--- src/rtl/cam_pkg.sv ---
`default_nettype none
// ============================================================================
//  Module      : cam_pkg
//  Description : Shared constants and FSM state encoding for the camera
//                frame-capture sequencer (QQVGA geometry, DP-RAM sizing).
//  Revision    : 1.0  initial release
// ============================================================================
package cam_pkg;

  localparam int AW           = 15;   // DP_RAM address width
  localparam int CAM_SCREEN_X = 160;  // pixels per line
  localparam int CAM_SCREEN_Y = 120;  // lines per frame
  localparam int IMA_SIZ      = CAM_SCREEN_X * CAM_SCREEN_Y;

  typedef enum logic [1:0] {
    ST_IDLE = 2'd0,
    ST_ARM  = 2'd1,
    ST_CAPT = 2'd2,
    ST_DONE = 2'd3
  } state_t;

endpackage
`default_nettype wire

--- src/rtl/cam_edge_det.sv ---
`default_nettype none
// ============================================================================
//  Module      : cam_edge_det
//  Description : Registered edge detector. Keeps a one-cycle delayed copy of
//                i_sig and produces a one-cycle pulse on the selected edge.
//  Ports       : clk, rst      clock / synchronous active-high reset
//                i_sig         level input (synchronous to clk)
//                o_pulse       high for one cycle on the selected edge
//  Parameters  : FALL          0 = rising-edge pulse, 1 = falling-edge pulse
//  Revision    : 1.0  initial release
// ============================================================================
module cam_edge_det #(
  parameter bit FALL = 1'b0
) (
  input  logic clk,
  input  logic rst,
  input  logic i_sig,
  output logic o_pulse
);

  logic r_q;

  always_ff @(posedge clk) begin
    if (rst) r_q <= 1'b0;
    else     r_q <= i_sig;
  end

  generate
    if (FALL) begin : g_fall
      assign o_pulse = r_q & ~i_sig;
    end else begin : g_rise
      assign o_pulse = i_sig & ~r_q;
    end
  endgenerate

endmodule
`default_nettype wire

--- src/rtl/cam_capture_ctrl.sv ---
`default_nettype none
// ============================================================================
//  Module      : cam_capture_ctrl
//  Description : Frame-capture sequencer between cam_read and buffer_ram_dp.
//                Gates the pixel write-enable so only whole frames reach the
//                buffer, supports single-shot / continuous capture and checks
//                line and pixel counts against the expected geometry.
//  Ports       : clk, rst        pixel clock / synchronous active-high reset
//                start, stop     capture request / abort-finish request
//                continuous      re-arm after each frame when high
//                CAM_vsync/href  camera sync signals
//                regW_in,addr_in pixel strobe and address from cam_read
//                DP_RAM_regW     gated write-enable to the frame buffer
//                capt_busy       high while armed or capturing
//                frame_done      one-cycle pulse per completed frame
//                line_err        sticky geometry error, cleared on start
//                frame_cnt       completed-frame counter
//  Config      : CAPT_STATS_EN   defined   -> frame_cnt counts frames
//                                undefined -> frame_cnt tied to zero
//  Revision    : 1.0  initial release
// ============================================================================
module cam_capture_ctrl #(
  parameter int AW           = cam_pkg::AW,
  parameter int CAM_SCREEN_X = cam_pkg::CAM_SCREEN_X,
  parameter int CAM_SCREEN_Y = cam_pkg::CAM_SCREEN_Y
) (
  input  logic          clk,
  input  logic          rst,
  input  logic          start,
  input  logic          stop,
  input  logic          continuous,
  input  logic          CAM_vsync,
  input  logic          CAM_href,
  input  logic          regW_in,
  input  logic [AW-1:0] addr_in,
  output logic          DP_RAM_regW,
  output logic          capt_busy,
  output logic          frame_done,
  output logic          line_err,
  output logic [15:0]   frame_cnt
);
  import cam_pkg::state_t;
  import cam_pkg::ST_IDLE;
  import cam_pkg::ST_ARM;
  import cam_pkg::ST_CAPT;
  import cam_pkg::ST_DONE;

  localparam logic [AW:0] c_ima_siz = (AW+1)'(CAM_SCREEN_X * CAM_SCREEN_Y);
  localparam logic [8:0]  c_px_line = 9'(CAM_SCREEN_X);
  localparam logic [6:0]  c_lines   = 7'(CAM_SCREEN_Y);

  state_t     r_state, w_state_nxt;
  logic       r_stop_pend;
  logic       r_line_err;
  logic [7:0] r_px_cnt;
  logic [6:0] r_line_cnt;

  logic       w_vs_rise, w_vs_fall, w_hr_fall;
  logic       w_in_capt, w_addr_ok, w_wr, w_start_ok;
  logic [8:0] w_px_line;

  cam_edge_det #(.FALL(1'b0)) u_vs_rise (.clk(clk), .rst(rst), .i_sig(CAM_vsync), .o_pulse(w_vs_rise));
  cam_edge_det #(.FALL(1'b1)) u_vs_fall (.clk(clk), .rst(rst), .i_sig(CAM_vsync), .o_pulse(w_vs_fall));
  cam_edge_det #(.FALL(1'b1)) u_hr_fall (.clk(clk), .rst(rst), .i_sig(CAM_href),  .o_pulse(w_hr_fall));

  assign w_in_capt  = (r_state == ST_CAPT);
  assign w_addr_ok  = ({1'b0, addr_in} < c_ima_siz);
  assign w_wr       = regW_in & w_in_capt & w_addr_ok;
  assign w_start_ok = (r_state == ST_IDLE) & start & ~stop;
  // Pixel total of the line including a write landing on the href-fall cycle.
  assign w_px_line  = {1'b0, r_px_cnt} + {8'd0, w_wr};

  assign DP_RAM_regW = w_wr;
  assign capt_busy   = (r_state == ST_ARM) | (r_state == ST_CAPT);
  assign frame_done  = (r_state == ST_DONE);
  assign line_err    = r_line_err;

  always_comb begin
    w_state_nxt = r_state;
    case (r_state)
      ST_IDLE: if (start && !stop) w_state_nxt = ST_ARM;
      ST_ARM: begin
        if (stop)           w_state_nxt = ST_IDLE;
        else if (w_vs_fall) w_state_nxt = ST_CAPT;
      end
      // A frame in progress always completes; stop only prevents re-arming.
      ST_CAPT: if (w_vs_rise || (r_line_cnt == c_lines)) w_state_nxt = ST_DONE;
      ST_DONE: begin
        if (continuous && !r_stop_pend && !stop) w_state_nxt = ST_ARM;
        else                                     w_state_nxt = ST_IDLE;
      end
      default: w_state_nxt = ST_IDLE;
    endcase
  end

  always_ff @(posedge clk) begin
    if (rst) begin
      r_state     <= ST_IDLE;
      r_stop_pend <= 1'b0;
      r_line_err  <= 1'b0;
      r_px_cnt    <= 8'd0;
      r_line_cnt  <= 7'd0;
    end else begin
      r_state <= w_state_nxt;

      if (w_state_nxt == ST_IDLE)  r_stop_pend <= 1'b0;
      else if (stop && w_in_capt)  r_stop_pend <= 1'b1;

      if (w_start_ok) begin
        r_line_err <= 1'b0;
      end else if (w_in_capt) begin
        if ((regW_in && !w_addr_ok) ||
            (w_hr_fall && (w_px_line != c_px_line)) ||
            (w_vs_rise && (r_line_cnt < c_lines)))
          r_line_err <= 1'b1;
      end

      if ((r_state == ST_ARM) && w_vs_fall && !stop) begin
        r_px_cnt   <= 8'd0;
        r_line_cnt <= 7'd0;
      end else if (w_in_capt) begin
        if (w_hr_fall) begin
          r_px_cnt   <= 8'd0;
          r_line_cnt <= r_line_cnt + 7'd1;
        end else if (w_wr) begin
          r_px_cnt   <= r_px_cnt + 8'd1;
        end
      end
    end
  end

`ifdef CAPT_STATS_EN
  logic [15:0] r_frame_cnt;

  always_ff @(posedge clk) begin
    if (rst)                     r_frame_cnt <= 16'd0;
    else if (r_state == ST_DONE) r_frame_cnt <= r_frame_cnt + 16'd1;
  end

  assign frame_cnt = r_frame_cnt;
`else
  assign frame_cnt = 16'd0;
`endif

endmodule
`default_nettype wire

--- config.mk ---
export PLATFORM = ihp-sg13g2
export DESIGN_NAME = cam_capture_ctrl
export DESIGN_NICKNAME = d
export VERILOG_FILES = /design/src/rtl/cam_pkg.sv /design/src/rtl/cam_edge_det.sv /design/src/rtl/cam_capture_ctrl.sv
export SDC_FILE = /design/constraint.sdc
export NUM_CORES = 1
export LEC_CHECK = 0
export BUFFER_PORTS_ARGS = -buffer_cell sg13g2_buf_2
export CAP_MARGIN = 10
export CORE_MARGIN = 20
export CORE_UTILIZATION = 52
export CTS_CLUSTER_DIAMETER = 120
export CTS_CLUSTER_SIZE = 6
export DETAILED_ROUTE_END_ITERATION = 10
export PLACE_DENSITY = 0.9
export SETUP_SLACK_MARGIN = 0.05
export SLEW_MARGIN = 25
export SYNTH_ARGS = -nofsm -noshare
export SYNTH_HDL_FRONTEND = slang
export SYNTH_SLANG_ARGS = --single-unit
--- constraint.sdc ---
create_clock -name clk -period 1.1 [get_ports clk]
set_input_delay 0.22 -clock clk [delete_from_list [all_inputs] [get_ports clk]]
set_output_delay 0.22 -clock clk [all_outputs]
set_load 0.01 [all_outputs]
==> run metrics, run 1 <==
crit-path cells buf_2 -> or2_1 -> a221oi_1 -> buf_2 -> and2_1 -> buf_2; Cell Rows 17; outcome complete, no violations; I/O Buffers 18; clk root buf buf_2; max_cap viols 0; Final Non-Filler Cells 232; # DRC 0; crit-path most repeated cell buf_2; clk_skew around 12 ps; Post-Syn Area roughly 2400 µm²; max-fanout violation count 0; CTS Buf Count 5; DP Worst Slack -49.2 ps; final setup violation count 0; ANT cells 0; Total Routing Usage GR 0.0593; cell taking the most area after synthesis dfrbpq_1; Final WS setup between 20 and 25 ps; Seq/Total Area, Yosys 0.434; Metal3 wire len approximately 1900 µm; antenna violations before repair 0; nets around 250; VDD IR-drop max around 4500 µV; CP required about 900 ps; Sequential Area 1030 µm²; routed length on Metal2 between 2000 and 3000 µm; Crit path largest cell delay 160 ps; grt ovf 0; first-pass GRT wire length around 7400 µm; die width approximately 110 µm; share of cells above drive strength 1 0.172; vias in the first global route about 1200; CTS Sinks 21; commonest non-fill, non-tap cell in the layout buf_2; crit path DAT 860 ps; DR vias ~1300; Syn-to-layout area delta 23.7%; min Tclk post-route about 1100 ps; Clk Latency, worst-skew pair roughly 200 ps; RSZ-0062 raised after global routing true; Chip Height 108 µm; CTS tree done; CP endpoint kind output port; Synth Warn # 1; CORE AREA between 4000 and 5000 µm²; 1st-pass router iterations 4; fmax just over 900 MHz; Avg Synthesized Cell Area 14.3 µm²; Pleak 97.3 nW; commonest cells after routing, fill and taps aside buf_2 (28), tiehi (21), dfrbpq_1 (20); Reg2Reg Setup Slack around 60 ps; Yosys top cell area share 0.434; Mapped Cells approximately 170; hold crit path type input port to flop; Rel. slew slack 0.904; Tapcell Cnt 0; crit path launch type input port; DP Cell Count ~220; vias per std cell between 5 and 6; post-synthesis cell type count 30; area of the multi-input gates approximately 1200 µm²; main area contributors after synthesis dfrbpq_1 (43%), buf_1 (5.5%), nor2_1 (5.5%); I/O pin total 43; Initial Util 0.549; final worst path period share 0.980; RePlAce Congestion around 0.49; Die Area around 12000 µm²; Slowest-stage cell, CP a221oi_1; cell area power density slightly below 500 nW/µm²; DRT iter0 DRCs 69; Slew @ Worst Pin 240 ps; ANT nets after route 0; Worst Path Max Fanout 2; Clock Path Buffers 2; clock-pin slew on the worst setup and hold paths 60 ps; WS Path Type input port to output port; fillers between 200 and 250; dpl hpwl 3690 µm; # H-tree levels 2; fin. max-slew vios 0; Metal4 routed wirelength ~260 µm; Synth Register Bits 21; maximum number of pins on one net before global-route repair 8; final WL between 4000 and 5000 µm; drt wl/cell between 20 and 25 µm; final hold violation count 0
-- final timing paths --
path / startpoint / endpoint / cells after the start
min reg2reg: r_px_cnt[5] / r_px_cnt[5] / 2
max: addr_in[12] / DP_RAM_regW / 6
min: CAM_vsync / u_vs_fall.r_q / 2
max reg2reg: r_state[0] / r_line_cnt[6] / 5
-- synth_stat cells --
library cell	number
nor3_1	5
a221oi_1	2
nand2b_1	2
tielo	1
buf_1	18
or4_1	1
a21oi_1	14
mux2_1	3
o21ai_1	11
dfrbpq_1	21
or2_1	2
nand4_1	6
nand2_1	10
nor2b_2	1
nor2b_1	9
xnor2_1	3
a21o_1	1
nor2_2	1
buf_2	2
nand3b_1	1
xor2_1	5
nand2b_2	2
inv_1	9
tiehi	1
nor2_1	18
nor4_1	4
a22oi_1	2
nand3_1	3
nor4_2	1
and2_1	7
-- flip-flops by register name, summed over array words and instances, names as in the netlist --
name / flops
u_vs_fall.r_q: 1
r_line_cnt: 7
r_state: 2
r_px_cnt: 8
line_err: 1
u_hr_fall.r_q: 1
r_stop_pend: 1
-- layer usage --
layer / global-route usage / vias up / share of wire
Metal3: 0.0862 / 47 / 0.39
Metal5: 0 / - / 0
Metal4: 0.00477 / 0 / 0.052
Metal2: 0.156 / 558 / 0.56
Metal1: - / 655 / -
-- critical path, delay by kind of cell --
kind	cells	cell delay [ps]
and+or+nand+nor	2	210
buffers and inverters	3	270
AOI/OAI and AO/OA	1	160
-- layout make-up --
type | count | share of cell area
Multi-Input combinational cell | 114 | 0.394
Sequential cell | 21 | 0.351
Timing Repair Buffer | 43 | 0.126
Tie cell | 37 | 0.0916
Inverter | 9 | 0.0167
Clock buffer | 5 | 0.0155
Clock inverter | 3 | 0.00557
-- through the flow --
| step | util | cell area, µm² | total power, mW | TNS (ps) | hold WS, ps |
|---|---|---|---|---|---|
| 2_1_floorplan | - | 2620 | 1.13 | 0 | 273 |
| 3_3_place_gp | 0.642 | 2770 | 1.15 | -23.9 | 304 |
| 3_5_place_dp | 0.642 | 2770 | 1.15 | -141 | 309 |
| 4_1_cts | 0.666 | 2880 | 1.42 | 0 | 186 |
| 5_1_grt | 0.679 | 2930 | 1.47 | -1.36 | 173 |
| 6_report | 0.679 | 2930 | 1.42 | 0 | 198 |
-- power by group --
| group | switching, mW | internal [mW] |
|---|---|---|
| logic | 0.0681 | 0.0434 |
| registers | 0.00303 | 1.03 |
| clock network | 0.174 | 0.0994 |
| total | 0.246 | 1.17 |
-- logic make-up (layout without fill, tap and decap cells) --
kind of cell / Yosys count / count (layout) / share of synthesized area
AND/OR/NAND/NOR: 73 / 73 / 0.282
AO/OA/AOI/OAI: 30 / 30 / 0.122
other: 2 / 37 / 0.00613
buffers and inverters: 29 / 60 / 0.0835
multiplexers: 3 / 3 / 0.0230
XOR/XNOR: 8 / 8 / 0.0490
flip-flops: 21 / 21 / 0.434
-- timing repair --
action	4_1_cts	5_1_grt
hold buffers	0	0
setup buffers	4	3
setup endpoints to repair	4	11
resized for setup	4	4
pin swaps	2	5
Note: power is estimated with default switching activity, not from simulation.
==> run 2, diff against run 1 <==
--- a/config.mk
+++ b/config.mk
@@ -8,13 +8,13 @@
 export BUFFER_PORTS_ARGS = -buffer_cell sg13g2_buf_2
 export CAP_MARGIN = 10
 export CORE_MARGIN = 20
-export CORE_UTILIZATION = 52
+export CORE_UTILIZATION = 53
 export CTS_CLUSTER_DIAMETER = 120
-export CTS_CLUSTER_SIZE = 6
 export DETAILED_ROUTE_END_ITERATION = 10
-export PLACE_DENSITY = 0.9
+export PLACE_DENSITY = 0.91
 export SETUP_SLACK_MARGIN = 0.05
 export SLEW_MARGIN = 25
 export SYNTH_ARGS = -nofsm -noshare
 export SYNTH_HDL_FRONTEND = slang
+export SYNTH_HIERARCHICAL = 1
 export SYNTH_SLANG_ARGS = --single-unit
==> run 2 against run 1 <==
The flow now finishes with violations (setup timing). Via count up 1.9%. Count of clock-buffer cells in the layout unchanged. Routed wire length up 16%. Total power up 3.1%. Register-to-register slack worse by 180 ps. Largest cell class unchanged. Largest power group unchanged.
==> run metrics, run 2 <==
Slowest-stage cell, CP dfrbpq_2; commonest cells after routing, fill and taps aside buf_2 (30), buf_1 (29), tiehi (22); CP required 1190 ps (+310 ps); CP bufs+invs 2 (-1); Crit path largest cell delay 230 ps (+70 ps); ANT nets after route 0 (unchanged); Final WS setup -120 ps (-143 ps); fmax 819 MHz (-12%); Synth Warn # 6 (+5); Clock Path Buffers 2 (unchanged); I/O Buffers 18 (unchanged); Chip Height 108 µm (+0.63%); crit path DAT 1310 ps (+450 ps); Clk Latency, worst-skew pair 200 ps (about the same); first-pass GRT wire length 8400 µm (+13%); hold crit path type input port to flop; max_cap viols 0 (unchanged); DP Worst Slack -116 ps (-66.8 ps); min Tclk post-route 1220 ps (+143 ps); CTS Buf Count 5 (unchanged); clk_skew 9.80 ps (-1.98 ps); cell taking the most area after synthesis dfrbpq_1; main area contributors after synthesis dfrbpq_1 (44%), a21oi_1 (5.5%), buf_1 (5.3%); placed inst area 2850 µm² (+2.7%); clk root buf buf_2; CTS tree done; Yosys top cell area share 0.437 (+0.00324); post-synthesis cell type count 32 (+6.7%); Design Area, Final 3200 µm² (+9.0%); top flop regs r_px_cnt: 8 flops, r_line_cnt: 7 flops, r_state: 2 flops; cell area power density 458 nW/µm² (-5.3%); maximum number of pins on one net before global-route repair 9 (+1); CORE AREA 4350 µm² (+0.71%); # H-tree levels 2 (unchanged); Final Non-Filler Cells 237 (+2.2%); Worst path top cell family by delay compound AO/OA/AOI/OAI gates; synth cell count leaders dfrbpq_1 (22), buf_1 (18), a21oi_1 (15), nor2_1 (14), nand3b_1 (8); WS Path Type flop to flop; die width 108 µm (+0.63%); 1st-pass router iterations 4 (unchanged); # DRC 0 (unchanged); Reg2Reg Setup Slack -120 ps (-180 ps); commonest non-fill, non-tap cell in the layout buf_2; final hold violation count 0 (unchanged); Largest register FFs 8 (unchanged); largest register by flop count r_px_cnt; Pleak 88.2 nW (-9.3%); Tapcell Cnt 0 (unchanged); RePlAce Congestion 0.517 (+4.8%); most frequent cell after synthesis dfrbpq_1; share of cells above drive strength 1 0.253 (+0.0808); Final Util 0.735 (+0.0557); vias per std cell 5.42 (-0.25%); vias in the first global route 1243 (unchanged); ANT cells 0 (unchanged); violated checks setup timing; DR vias 1284 (+1.9%); crit-path most repeated cell a21o_1; Worst Path Max Fanout 3 (+1); outcome complete, but fails checks; Seq/Total Area, Yosys 0.437 (+0.00324); final worst path period share 1.11 (+0.130); Slew @ Worst Pin 209 ps (-31.1 ps); grt ovf 0 (unchanged); VDD IR-drop max 9830 µV (+120%); CP endpoint kind flop; nets 260 (+2.4%); antenna violations before repair 0 (unchanged); crit path launch type flop; Die Area 11700 µm² (+1.3%); Post-Syn Area 2460 µm² (+4.0%); clock-pin slew on the worst setup and hold paths 70 ps (about the same); I/O pin total 43 (unchanged); final WL 5680 µm (+16%); Avg Synthesized Cell Area 15.4 µm² (+7.9%); fin. max-slew vios 0 (unchanged); Rel. slew slack 0.917 (+0.0124); RSZ-0062 raised after global routing true; crit-path cells nand3b_1 -> a221oi_1 -> buf_2 -> buf_8 -> nand3_1 -> a21o_1 -> a21o_1; drt wl/cell 24.0 µm (+13%); final setup violation count 8 (+8); Synth Flop Type dfrbpq_1; Syn-to-layout area delta 29.7%; dpl hpwl 3870 µm (+5.0%); Synth Register Bits 22 (+4.8%); CTS Sinks 22 (+4.8%); Cell Rows 17 (unchanged); DP Cell Count 212 (-2.3%); Mapped Cells 160 (-3.6%); Total Routing Usage GR 0.0659 (+0.00660); max-fanout violation count 0 (unchanged); DRT iter0 DRCs 63 (-8.7%); Initial Util 0.567 (+0.0178)
[run 2: changes by cell type after synthesis, moves of 3 or more]
cell	before	now
a21o_1	1	7
and2_1	7	3
o21ai_1	11	6
nor2b_1	9	5
nand3_1	3	6
nand2_1	10	4
buf_8	0	3
mux2_1	3	0
nor2b_2	1	6
nor3_1	5	1
nand3b_1	1	8
tiehi	1	4
inv_1	9	5
nor2_1	18	14
[run 2: layout make-up]
| type | count | area [µm²] |
|---|---|---|
| sequential | 22 | 1090 |
| fill | 207 | 1150 |
| inverter | 5 | 27.2 |
| clock buffer | 5 | 45.4 |
| clock inverter | 2 | 10.9 |
| timing repair buffer | 60 | 591 |
| multi-input combinational | 105 | 1160 |
| tie | 38 | 276 |
[run 2: report_power, final]
group | internal, mW | switching, mW
combinational | 0.0471 | 0.0639
sequential | 1.08 | 0.00231
clock | 0.0967 | 0.174
total | 1.22 | 0.240
[run 2: routing by layer]
metal | track usage | wire length (µm) | vias to the layer above
Metal2 | 0.195 | 3470 | 564
Metal3 | 0.0741 | 1760 | 58
Metal4 | 0.0129 | 451 | 0
Metal5 | 0 | 0 | -
Metal1 | - | - | 662
[run 2: kinds of logic after synthesis]
kind of cell / count (synthesis) / share of synthesized area
flops: 22 / 0.437
xor+xnor: 9 / 0.0530
simple gates: 66 / 0.267
other cells: 5 / 0.0147
buf+inv: 28 / 0.102
compound gates: 30 / 0.125
[run 2: metrics by stage]
step                      TNS [ps]  hold slack [ps]  power, mW
after detailed placement      -571              324       1.20
after floorplan              -6.21              270       1.18
after CTS                     -111              200       1.46
after global routing         -1310              183       1.51
after global placement        -261              314       1.19
final                         -600              204       1.46
[run 2: worst register-to-register path, stage by stage (launching register included)]
cell and delay, ps:
dfrbpq_2 230, nand3b_1 120, a221oi_1 140, buf_2 150
buf_8 90, nand3_1 130, a21o_1 150, a21o_1 110
[run 2: worst paths after layout]
check,cells past startpoint,start,end
setup / recovery,7,r_state[1],r_px_cnt[3]
setup reg to reg,7,r_state[1],r_px_cnt[3]
hold reg to reg,2,r_px_cnt[7],r_px_cnt[7]
hold / removal,2,CAM_href,u_hr_fall/r_q
[run 2: timing repair]
| item | 4_1_cts | 5_1_grt |
|---|---|---|
| gates resized for setup | 12 | 15 |
| setup buffers | 13 | 5 |
| pin swaps | 9 | 11 |
| setup endpoints to repair | 12 | 19 |
| cloned | 0 | 0 |
| hold buffers | 0 | 0 |
==> run 3, diff against run 2 <==
--- a/config.mk
+++ b/config.mk
@@ -6,9 +6,11 @@
 export NUM_CORES = 1
 export LEC_CHECK = 0
 export BUFFER_PORTS_ARGS = -buffer_cell sg13g2_buf_2
-export CAP_MARGIN = 10
+export CAP_MARGIN = 20
+export CELL_PAD_IN_SITES_DETAIL_PLACEMENT = 1
+export CELL_PAD_IN_SITES_GLOBAL_PLACEMENT = 2
 export CORE_MARGIN = 20
-export CORE_UTILIZATION = 53
+export CORE_UTILIZATION = 33
 export CTS_CLUSTER_DIAMETER = 120
 export DETAILED_ROUTE_END_ITERATION = 10
 export PLACE_DENSITY = 0.91
==> run 3 against run 2 <==
The flow still finishes with violations (setup timing). Critical path depth is 1 higher. Global-route usage is 2.1 points lower. Routed wire length is 12% lower. Clock power is 33% higher. Sequential power hardly changed. Die area is 37% higher. Worst setup slack better by 66 ps. Clock skew is 6.3 ps lower. Non-clock buffer count stayed put. Largest cell class unchanged. Largest power group unchanged.
==> run metrics, run 3 (synthesis results as in run 2) <==
Switching Fraction 0.161 (-0.00348); top flop regs r_px_cnt: 8 flops, r_line_cnt: 7 flops, r_state: 2 flops; DP Worst Slack -102 ps (+14.4 ps); Rel. slew slack 0.925 (+0.00809); vias per std cell 5.06 (-6.5%); Clock power frac 0.231 (+0.046); CTS Sinks 22 (unchanged); Logic pwr share 0.071 (-0.005); dpl hpwl 4020 µm (+3.7%); CP endpoint kind flop; 1st-pass router iterations 4 (unchanged); WHS 197 ps (-7.84 ps); DRT iter0 DRCs 33 (-48%); maximum number of pins on one net before global-route repair 9 (unchanged); first-pass GRT wire length 7830 µm (-6.9%); Total Neg Setup Slack -146 ps (+454 ps); Internal Pwr Total 1.31 mW (+7.0%); hold crit path type input port to flop; Reg-to-Reg Start r_state[0]; RePlAce Congestion 0.507 (-1.9%); commonest cells after routing, fill and taps aside buf_1 (29), buf_2 (27), tiehi (22); CTS tree done; final setup violation count 3 (-5); Clk Latency, worst-skew pair 190 ps (about the same); largest register by flop count r_px_cnt; final hold violation count 0 (unchanged); crit-path cells nand3b_1 -> a221oi_1 -> buf_2 -> buf_8 -> buf_8 -> nand3_1 -> or3_1 -> a21oi_1; die width 126 µm (+17%); clk_skew 3.50 ps (-6.30 ps); Final WS setup -54.4 ps (+65.9 ps); antenna violations before repair 0 (unchanged); Cell Rows 22 (+5); power after layout 1.56 mW (+6.6%); sequential share of power 0.698 (-0.041); final worst path period share 1.05 (-0.0599); Crit path largest cell delay 180 ps (-50 ps); cell area power density 493 nW/µm² (+7.4%); max-fanout violation count 0 (unchanged); share of cells above drive strength 1 0.249 (-0.00422); WS Path Type flop to flop; I/O pin total 43 (unchanged); commonest non-fill, non-tap cell in the layout buf_1; Total Routing Usage GR 0.0453 (-0.0206); ANT cells 0 (unchanged); Worst Path Max Fanout 5 (+2); HP Start CAM_href; max_cap viols 0 (unchanged); Tapcell Cnt 0 (unchanged); nets 260 (unchanged); Pleak 235 nW (+170%); CTS Buf Count 5 (unchanged); Slew @ Worst Pin 189 ps (-20.3 ps); Net Sw Power 251 µW (+4.3%); CP bufs+invs 3 (+1); RSZ-0062 raised after global routing true; Clock Path Buffers 2 (unchanged); vias in the first global route 1256 (+1.0%); violated checks setup timing; Worst path top cell family by delay simple AND/OR/NAND/NOR gates; crit path DAT 1230 ps (-80 ps); Reg2Reg Setup Slack -50 ps (+70 ps); Initial Util 0.345 (-0.222); outcome complete, but fails checks; Slowest-stage cell, CP dfrbpq_1; Chip Height 126 µm (+17%); I/O Buffers 18 (unchanged); # H-tree levels 2 (unchanged); Syn-to-layout area delta 28.6%; min Tclk post-route 1150 ps (-65.9 ps); clock-pin slew on the worst setup and hold paths 50 ps (-20 ps); CORE AREA 7150 µm² (+64%); Critical Path Source r_state[0]; Largest register FFs 8 (unchanged); VDD IR-drop max 7270 µV (-26%); CP required 1170 ps (-20 ps); DR vias 1200 (-6.5%); clk root buf buf_4; crit path launch type flop; ANT nets after route 0 (unchanged); fmax 866 MHz (+5.7%); # DRC 0 (unchanged); fin. max-slew vios 0 (unchanged); Die Area 16000 µm² (+37%); crit-path most repeated cell buf_8; drt wl/cell 21.1 µm (-12%); fillers 543 (+160%); final WL 5010 µm (-12%); grt ovf 0 (unchanged)
run 3: path summary, 6_finish.rpt:
path / to / depth (start not counted)
worst max-delay path: r_px_cnt[7] / 8
worst min-delay path: u_hr_fall/r_q / 2
worst max register to register: r_px_cnt[7] / 8
worst min register to register: r_px_cnt[7] / 2
run 3: power by group through the flow:
stage	sequential, mW	combinational (mW)	clock (mW)
after detailed placement	1.10	0.103	0
after floorplan	1.10	0.0727	0
after global placement	1.10	0.101	0
after global routing	1.09	0.124	0.413
after CTS	1.09	0.105	0.375
final	1.09	0.111	0.361
run 3: area by class of cell:
type	instances	area, µm²	share of cell area
Timing Repair Buffer	60	541	0.171
Multi-Input combinational cell	105	1160	0.366
Inverter	5	27.2	0.00859
Sequential cell	22	1080	0.342
Tie cell	38	276	0.0870
Clock inverter	2	10.9	0.00343
Clock buffer	5	72.6	0.0229
run 3: worst register-to-register path, stage by stage, from the launching register on:
cell and delay (ps):
dfrbpq_1 180, nand3b_1 140, a221oi_1 120, buf_2 130, buf_8 80, buf_8 70
nand3_1 90, or3_1 150, a21oi_1 70
run 3: timing repair:
item                                    4_1_cts  5_1_grt
pin swaps                                    16       14
endpoints found under the setup margin       11       19
cloned                                        0        0
setup buffers                                 9        3
hold buffers                                  0        0
gates resized for setup                       7       11
run 3: routing by layer:
metal   GRT usage  wire length, µm  vias to the layer above
Metal2      0.118             2840                      525
Metal1          -                -                      662
Metal5          0                0                        -
Metal4          0               41                        0
Metal3     0.0694             2130                       13
run 3: metrics by stage:
step                      cell area [µm²]  cells  utilization
final                                3170    237        0.444
after global routing                 3170    237        0.444
after CTS                            3130    237        0.438
after detailed placement             2940    222        0.412
after global placement               2940    222        0.412
after floorplan                      2710    193            -
